File: src/rtl/uart_tx_frame.sv
// -----------------------------------------------------------------------------
// uart_tx_frame
// Parametrised UART transmitter. Accepts one parallel word through a
// valid/ready handshake and emits a single asynchronous frame:
// start bit (0), DATA_BITS data bits LSB first, optional parity bit,
// STOP_BITS stop bits (1). Bit timing comes from an internal baud counter
// running on the system clock.
//
// Ports
//   RST_clk      in   system clock, rising edge
//   RST_n        in   synchronous reset, active-high (legacy name)
//   tx_data      in   word to send, captured only on handshake
//   tx_valid     in   tx_data valid
//   tx_ready     out  block can accept a word this cycle (registered)
//   uart_tx_data out  serial line, idle high (registered)
//   uart_busy    out  high while a frame is on the line (registered)
//   tx_done      out  one-cycle pulse in the first idle cycle after a frame
// -----------------------------------------------------------------------------
module uart_tx_frame #(
    parameter int CLK_DIV     = 434,
    parameter int DATA_BITS   = 8,
    parameter int PARITY_MODE = 0,
    parameter int STOP_BITS   = 1
) (
    input  logic                 RST_clk,
    input  logic                 RST_n,
    input  logic [DATA_BITS-1:0] tx_data,
    input  logic                 tx_valid,
    output logic                 tx_ready,
    output logic                 uart_tx_data,
    output logic                 uart_busy,
    output logic                 tx_done
);

    localparam int BAUD_W = (CLK_DIV > 1) ? $clog2(CLK_DIV) : 1;
    localparam int BIT_W  = (DATA_BITS > 2) ? $clog2(DATA_BITS) : 2;

    localparam logic [BAUD_W-1:0] BAUD_LAST = BAUD_W'(CLK_DIV - 1);
    localparam logic [BIT_W-1:0]  DATA_LAST = BIT_W'(DATA_BITS - 1);
    localparam logic [BIT_W-1:0]  STOP_LAST = BIT_W'(STOP_BITS - 1);

    if (CLK_DIV < 2) begin : g_bad_clk_div
        $error("uart_tx_frame: CLK_DIV must be >= 2");
    end
    if ((DATA_BITS < 5) || (DATA_BITS > 9)) begin : g_bad_data_bits
        $error("uart_tx_frame: DATA_BITS must be in 5..9");
    end
    if ((PARITY_MODE < 0) || (PARITY_MODE > 2)) begin : g_bad_parity
        $error("uart_tx_frame: PARITY_MODE must be 0, 1 or 2");
    end
    if ((STOP_BITS != 1) && (STOP_BITS != 2)) begin : g_bad_stop
        $error("uart_tx_frame: STOP_BITS must be 1 or 2");
    end

    typedef enum logic [2:0] {
        ST_IDLE   = 3'd0,
        ST_START  = 3'd1,
        ST_DATA   = 3'd2,
        ST_PARITY = 3'd3,
        ST_STOP   = 3'd4
    } state_t;

    // Odd parity makes the total count of ones (data + parity) odd.
    function automatic logic parity_bit(input logic [DATA_BITS-1:0] data);
        logic p;
        p = ^data;
        if (PARITY_MODE == 1) begin
            return ~p;
        end else begin
            return p;
        end
    endfunction

    state_t                state_q,  state_d;
    logic [BAUD_W-1:0]     baud_q,   baud_d;
    logic [BIT_W-1:0]      bit_q,    bit_d;
    logic [DATA_BITS-1:0]  shift_q,  shift_d;
    logic                  parity_q, parity_d;
    logic                  line_q,   line_d;
    logic                  busy_q,   busy_d;
    logic                  ready_q,  ready_d;
    logic                  done_q,   done_d;
    logic                  handshake_s;
    logic                  baud_end_s;

    // Next-state, counters, shift register and next output values.
    always_comb begin
        state_d     = state_q;
        baud_d      = baud_q;
        bit_d       = bit_q;
        shift_d     = shift_q;
        parity_d    = parity_q;
        handshake_s = tx_valid && ready_q;
        baud_end_s  = (baud_q == BAUD_LAST);

        // Baud counter restarts at every bit boundary so each bit state
        // lasts exactly CLK_DIV cycles.
        if (state_q == ST_IDLE) begin
            baud_d = '0;
        end else if (baud_end_s) begin
            baud_d = '0;
        end else begin
            baud_d = baud_q + BAUD_W'(1);
        end

        case (state_q)
            ST_IDLE: begin
                if (handshake_s) begin
                    state_d  = ST_START;
                    shift_d  = tx_data;
                    parity_d = parity_bit(tx_data);
                    bit_d    = '0;
                end else begin
                    state_d  = ST_IDLE;
                end
            end
            ST_START: begin
                if (baud_end_s) begin
                    state_d = ST_DATA;
                end else begin
                    state_d = ST_START;
                end
            end
            ST_DATA: begin
                if (baud_end_s) begin
                    shift_d = shift_q >> 1;
                    if (bit_q == DATA_LAST) begin
                        bit_d   = '0;
                        state_d = (PARITY_MODE != 0) ? ST_PARITY : ST_STOP;
                    end else begin
                        bit_d   = bit_q + BIT_W'(1);
                    end
                end else begin
                    state_d = ST_DATA;
                end
            end
            ST_PARITY: begin
                if (baud_end_s) begin
                    state_d = ST_STOP;
                end else begin
                    state_d = ST_PARITY;
                end
            end
            ST_STOP: begin
                if (baud_end_s) begin
                    if (bit_q == STOP_LAST) begin
                        bit_d   = '0;
                        state_d = ST_IDLE;
                    end else begin
                        bit_d   = bit_q + BIT_W'(1);
                    end
                end else begin
                    state_d = ST_STOP;
                end
            end
            default: begin
                state_d = ST_IDLE;
                bit_d   = '0;
            end
        endcase

        // Outputs are decoded from the next state so the registered line
        // shows the start bit in the cycle right after the handshake.
        case (state_d)
            ST_START:  line_d = 1'b0;
            ST_DATA:   line_d = shift_d[0];
            ST_PARITY: line_d = parity_d;
            default:   line_d = 1'b1;
        endcase

        busy_d  = (state_d != ST_IDLE);
        ready_d = (state_d == ST_IDLE) && !RST_n;
        done_d  = (state_q == ST_STOP) && (state_d == ST_IDLE);
    end

    // State and output registers with synchronous active-high reset.
    always_ff @(posedge RST_clk) begin
        if (RST_n) begin
            state_q  <= ST_IDLE;
            baud_q   <= '0;
            bit_q    <= '0;
            shift_q  <= '0;
            parity_q <= 1'b0;
            line_q   <= 1'b1;
            busy_q   <= 1'b0;
            ready_q  <= 1'b0;
            done_q   <= 1'b0;
        end else begin
            state_q  <= state_d;
            baud_q   <= baud_d;
            bit_q    <= bit_d;
            shift_q  <= shift_d;
            parity_q <= parity_d;
            line_q   <= line_d;
            busy_q   <= busy_d;
            ready_q  <= ready_d;
            done_q   <= done_d;
        end
    end

    assign tx_ready     = ready_q;
    assign uart_tx_data = line_q;
    assign uart_busy    = busy_q;
    assign tx_done      = done_q;

endmodule

File: config.mk
export PLATFORM = asap7
export DESIGN_NAME = uart_tx_frame
export DESIGN_NICKNAME = d
export VERILOG_FILES = /design/src/rtl/uart_tx_frame.sv
export SDC_FILE = /design/constraint.sdc
export NUM_CORES = 1
export LEC_CHECK = 0
export BUFFER_PORTS_ARGS = -buffer_cell BUFx2_ASAP7_75t_R
export CAP_MARGIN = 20
export CELL_PAD_IN_SITES_DETAIL_PLACEMENT = 2
export CELL_PAD_IN_SITES_GLOBAL_PLACEMENT = 2
export CORE_MARGIN = 2
export CORE_UTILIZATION = 42
export CORNER = TC
export CTS_CLUSTER_DIAMETER = 5
export CTS_CLUSTER_SIZE = 20
export DETAILED_ROUTE_END_ITERATION = 6
export PLACE_DENSITY = 0.83
export SYNTH_ARGS = -nofsm -noshare
export SYNTH_HDL_FRONTEND = slang
export SYNTH_SLANG_ARGS = --single-unit
File: constraint.sdc
# times in ps, capacitances in fF
create_clock -name RST_clk -period 450 [get_ports RST_clk]
set_input_delay 45 -clock RST_clk [delete_from_list [all_inputs] [get_ports RST_clk]]
set_output_delay 45 -clock RST_clk [all_outputs]
set_load 3 [all_outputs]
==> impl_metrics.toml, run 1 <==
[status]
status = "completed"

[sta]
setup_viol_count_final = 0
fmax_mhz = 3150
rsz0062_at_grt = "no"
slew_violations = 0
skew_ps = 5.53
tightest_slew_ps = 93.8
fin_setup_tns_ps = 0
min_period_over_period_pct = 70.6
relSlewSlack_pct = 70.7
min_period_ps = 317
hold_violations = 0

[logic_synthesis]
async_flop_share_pct = 0
syn-num-nets = 194
yosys.cell_types.count = 32
synth_seq_cells = 28
avgSynthCellArea_um2 = 0.129
ys_seq_area_share_pct = 34.6
syn_inst = 183
synth-main-ff-cell = "DFFHQNx1"
netlist_area_um2 = 23.6
ys_warn_count = 1

[critical_path]
crit_buf_inv = 1
critPathKind = "reg2reg"
crit_slowest_cell = "DFFHQNx1"
worstSetupEndpointType = "flip-flop"
cpPeakStageDelay_ps = 98
crit_required_ps = 493
crit_family = "simple AND/OR/NAND/NOR gates"
timing.rr.start = "state_q[2]"
rr_worst_depth = 5
worst-r2r-setup-slack_ps = 133
crit_arrival_ps = 361
regToRegEndpoint = "uart_tx_data"
crit_path_max_fanout = 11
crit_chain = "INVx1 > OR4x1 > AND2x2 > AO221x1 > AOI22x1"
start_kind = "flip-flop"

[final_layout]
area_delta_synth_final_pct = 9.52
nFillCells = 372
antenna_cells = 0
utilization_pct = 47.9
nets = 205
drive_above_1_share_pct = 34.2

[detailed_routing]
wl_um = 480
wl_m4_um = 17
antenna_left = 0
wl_per_cell_um = 1.94
drc = 0
m3_length_um = 234
num_vias = 1598
vias_per_cell = 6.47
wl_m2_um = 211
drt_iter0_drc = 28
dr.pass1.iters = 2

[grt]
overflow = 0
grt_max_degree = 16
grt_pass1_wl_um = 813
grt_pass1_vias = 1659
grt_usage_pct = 4.59

[clock_tree]
cts_buffer_depth = 2
holdBufCountCts = 0
cts_resized = 0
cts_tree = "built"
numCtsBuffers = 3
cts.sinks = 28
clk_latency_ps = 53
cts.clk_slew.worst_paths_ps = 49
htree_levels = 1
cts_setup_buffers = 0
cts_root_buf = "BUFx2"

[die]
fp.dieArea_um2 = 132
core_um2 = 53.9
die_y_um = 11.5
rows = 27
die_x_um = 11.5
io-pin-count = 15
initial_core_util_pct = 43.7

[placement]
gp_congestion = 0.556
numPortBuffers = 14
dp_hpwl_um = 375

[worst_hold_path]
min_delay_path_depth = 2
hold_class = "in2reg"
min_from = "RST_n"
hold_end = "uart_busy"

[pwr]
p_leak_nw = 21.9
p_per_area_nw_per_um2 = 5710
ir_drop_mv = 1.42

[run]
max_cap_violations = 0
## placed cells by master, fill, tap and decap left out, drive strengths merged
| cell | netlist | routed |
|---|---|---|
| AOI21 | 3 | 3 |
| AOI211 | 2 | 2 |
| INV | 26 | 26 |
| OR4 | 4 | 4 |
| AND5 | 6 | 6 |
| NAND2 | 12 | 12 |
| AOI22 | 1 | 1 |
| XNOR2 | 7 | 7 |
| OA211 | 2 | 2 |
| AO21 | 5 | 5 |
| DFFHQN | 28 | 28 |
| OA33 | 1 | 1 |
| AND2 | 12 | 12 |
| AO31 | 1 | 1 |
| XOR2 | 3 | 3 |
| AO211 | 1 | 1 |
| OR3 | 6 | 6 |
| AND3 | 14 | 14 |
| NOR2 | 10 | 10 |
| AO221 | 1 | 1 |
| OAI22 | 6 | 6 |
| OA31 | 1 | 1 |
| OR2 | 4 | 4 |
| OAI21 | 3 | 3 |
| BUF | 8 | 18 |
| OA22 | 1 | 1 |
| OR5 | 3 | 3 |
| OA21 | 12 | 12 |
## area by class of cell
type                       instances  area (um^2)  area share [%]
inverter                          26         1.14            4.40
timing repair buffer              14         1.02            3.95
sequential                        28         8.16            31.6
clock buffer                       4        0.335            1.30
multi-input combinational        121         13.6            52.6
tap                               54         1.57            6.10
## registers in the layout (all words and copies together) (netlist names)
register	cells
state_q	3
parity_q	1
uart_busy	1
shift_q	8
tx_done	1
baud_q	9
uart_tx_data	1
bit_q	3
tx_ready	1
## kinds of logic after synthesis
| group | Yosys count | synth area share [%] |
|---|---|---|
| simple gates | 71 | 29.3 |
| compound gates | 40 | 21.6 |
| buf+inv | 34 | 7.73 |
| flops | 28 | 34.6 |
| xor+xnor | 10 | 6.80 |
## cells in the mapped netlist (2+ instances only)
| cell | count | share of area [%] |
|---|---|---|
| XOR2x2 | 3 | 2.0 |
| AND2x2 | 12 | 4.5 |
| OA211x2 | 2 | 0.99 |
| OR4x1 | 4 | 1.7 |
| AND5x2 | 2 | 2.5 |
| OR5x1 | 2 | 0.99 |
| OR3x1 | 6 | 2.2 |
| AOI211x1 | 2 | 1.5 |
| AND3x1 | 14 | 5.2 |
| AO21x1 | 5 | 1.9 |
| OAI22x1 | 6 | 3.7 |
| DFFHQNx1 | 28 | 35 |
| AND5x1 | 4 | 2.0 |
| AOI21x1 | 3 | 1.5 |
| OR2x2 | 4 | 1.5 |
| NAND2x1 | 12 | 4.5 |
| INVx1 | 26 | 4.8 |
| OA21x2 | 12 | 5.2 |
| OAI21x1 | 3 | 1.5 |
| NOR2x1 | 10 | 3.7 |
| BUFx2 | 5 | 1.5 |
| XNOR2x2 | 7 | 4.8 |
| BUFx3 | 2 | 0.74 |
## layer usage
layer	global-route usage, %	share of wire (%)	vias to the layer above
M7	0	0	-
M6	0	0	0
M5	1.50	3.3	0
M4	0.896	3.5	12
M1	-	-	649
M2	10.4	44	895
M3	9.34	49	42
## how the worst max path moves through the flow
stage / slack [ps] / from / cells past startpoint / to
after floorplan: 180 / baud_q[5] / 5 / tx_done
after global placement: 146 / state_q[2] / 5 / uart_tx_data
after detailed placement: 138 / state_q[2] / 5 / uart_tx_data
after CTS: 135 / state_q[2] / 5 / uart_tx_data
after global routing: 123 / state_q[2] / 5 / uart_tx_data
final: 133 / state_q[2] / 5 / uart_tx_data
## power breakdown
part / total (mW) / internal, mW / switching (mW)
Sequential: 0.0821 / 0.0785 / 0.00358
Clock: 0.0335 / 0.0110 / 0.0226
Combinational: 0.0318 / 0.0154 / 0.0164
Total: 0.147 / 0.105 / 0.0426
## stage by stage
stage                     cells  setup WS, ps  total power, mW  hold WS (ps)  instance area [um^2]
after floorplan             183           180            0.112          64.3                  23.6
after global placement      243           146            0.117          66.1                  25.5
after detailed placement    243           138            0.117          67.4                  25.5
after CTS                   247           135            0.148          10.2                  25.8
after global routing        247           123            0.152          9.86                  25.8
final                       247           133            0.147          10.1                  25.8
No activity file was read; power rests on OpenSTA's default activity.
==> run 2, diff against run 1 <==
Settings changed: CORE_UTILIZATION 42 to 35, PLACE_DENSITY 0.83 to 0.74.
Clock period 450 ps to 290 ps, I/O delays scaled along.
==> run 2 against run 1 <==
Net effect:
- routed wire length is 3.8% higher
- worst setup slack worse by 120 ps
- design area is 3.0% higher
- non-clock buffer count is 8 higher
- via count is 1.1% higher
- maximum frequency is 13% higher
- global-route usage is 0.47 points lower
- combinational power is 69% higher
- cell count is 4.9% higher
- highest routed layer unchanged
==> impl_metrics.toml, run 2 (synthesized netlist as in run 1, its figures left out) <==
[critical_path]
start_kind = "flip-flop"
crit_arrival_ps = 323
crit_slowest_cell = "DFFHQNx1"
crit_path_max_fanout = 6
crit_required_ps = 333
crit_buf_inv = 1
cpPeakStageDelay_ps = 76
crit_chain = "INVx1 > OR5x2 > AOI211x1 > AND2x2 > AND5x2"
critPathKind = "reg2reg"
crit_family = "simple AND/OR/NAND/NOR gates"
worstSetupEndpointType = "flip-flop"

[pwr]
seq_power_share_pct = 54.9
switching_power_uw = 69.2
p_per_area_nw_per_um2 = 8600
ir_drop_mv = 1.79
internal_power_uw = 159
power_frac_clock_pct = 21.5
p_leak_nw = 23.3
power_frac_comb_pct = 23.5
sw_frac_of_total_pct = 30.3

[final_layout]
reg_top3 = "baud_q: 9 flops, shift_q: 8 flops"
final_common_cell = "DFFHQNx1"
seq_area_um2 = 8.16
drive_above_1_share_pct = 37.3
nFillCells = 403
antenna_cells = 0
largest_reg_flops = 9
area_delta_synth_final_pct = 12.8
top_register = "baud_q"
nets = 213
utilization_pct = 41.7
instances_no_fill = 259
final_cell_mix = "DFFHQNx1 (28), INVx1 (26), BUFx2 (18)"
multi_input_area_um2 = 13.6

[clock_tree]
cts.clk_slew.worst_paths_ps = 52
cts_setup_buffers = 0
numCtsBuffers = 3
cts_buffer_depth = 2
cts_root_buf = "BUFx2"
htree_levels = 1
cts.sinks = 28
clk_latency_ps = 56
cts_tree = "built"

[detailed_routing]
dr.pass1.iters = 3
drc = 0
antenna_left = 0
vias_per_cell = 6.24
drt_iter0_drc = 20
wl_um = 498
num_vias = 1615
wl_per_cell_um = 1.92

[placement]
pre_cts_ws_ps = 11.1
placed_cells = 254
gp_congestion = 0.554
numPortBuffers = 14
dp_hpwl_um = 406

[sta]
rsz0062_at_grt = "no"
setup_viol_count_final = 0
min_period_over_period_pct = 96.6
min_period_ps = 280
tightest_slew_ps = 93.8
setup_ws_ps = 9.73
fmax_mhz = 3570
relSlewSlack_pct = 70.7
skew_ps = 7.04
slew_violations = 0
fin_setup_tns_ps = 0
hold_violations = 0
whs_ps = 8.51

[die]
fp.dieArea_um2 = 149
die_y_um = 12.2
rows = 29
core_um2 = 63.8
io-pin-count = 15
die_x_um = 12.2
initial_core_util_pct = 36.9

[worst_hold_path]
hold_class = "in2reg"

[grt]
overflow = 0
grt_usage_pct = 4.12
grt_pass1_wl_um = 803
grt_max_degree = 17
grt_pass1_vias = 1630

[run]
max_cap_violations = 0

[status]
status = "completed"
run 2: cell count changes in the layout (fill, tap and decap cells not counted), sizes merged:
cell / before / now
BUF: 18 / 25
INV: 26 / 27
run 2: routing by layer:
| layer | wire length [um] | global-route usage (%) | up-vias |
|---|---|---|---|
| M7 | 0 | 0 | - |
| M6 | 0 | 0 | 0 |
| M5 | 7 | 1.01 | 0 |
| M4 | 29 | 1.17 | 6 |
| M3 | 236 | 8.26 | 46 |
| M2 | 224 | 9.43 | 898 |
| M1 | - | - | 665 |
run 2: area by class of cell:
class	instances	area share [%]
Multi-Input combinational cell	121	51.2
Sequential cell	28	30.7
Timing Repair Buffer	22	6.41
Tap cell	58	6.36
Inverter	26	4.28
Clock buffer	3	0.822
Clock inverter	1	0.274
run 2: power groups by stage:
stage               clock (mW)  combinational (mW)  sequential [mW]
floorplan                    0              0.0441            0.130
global placement             0              0.0527            0.131
detailed placement           0              0.0537            0.131
CTS                     0.0507              0.0541            0.126
global route            0.0529              0.0564            0.126
finish                  0.0492              0.0538            0.126
run 2: tightest hold or removal path: stages:
cell and delay [ps]:
BUFx2 13, BUFx2 29, AOI21x1 12
run 2: through the flow:
stage          cell area [um^2]  total power [mW]
2_1_floorplan              23.6             0.174
3_3_place_gp               26.2             0.184
3_5_place_dp               26.2             0.185
4_1_cts                    26.6             0.231
5_1_grt                    26.6             0.235
6_report                   26.6             0.229
run 2: path summary, 6_finish.rpt:
check	start	slack, ps	depth (start not counted)	end
hold / removal	RST_n	9	3	bit_q[0]
setup / recovery	baud_q[1]	10	5	tx_done
setup reg to reg	baud_q[1]	10	5	tx_done
hold reg to reg	parity_q	66	2	parity_q
run 2: timing repair:
| action | 4_1_cts | 5_1_grt |
|---|---|---|
| hold buffers | 1 | 0 |
| endpoints found under the setup margin | 0 | 1 |
| endpoints found under the hold margin | 6 | 0 |
| resized for setup | 0 | 1 |
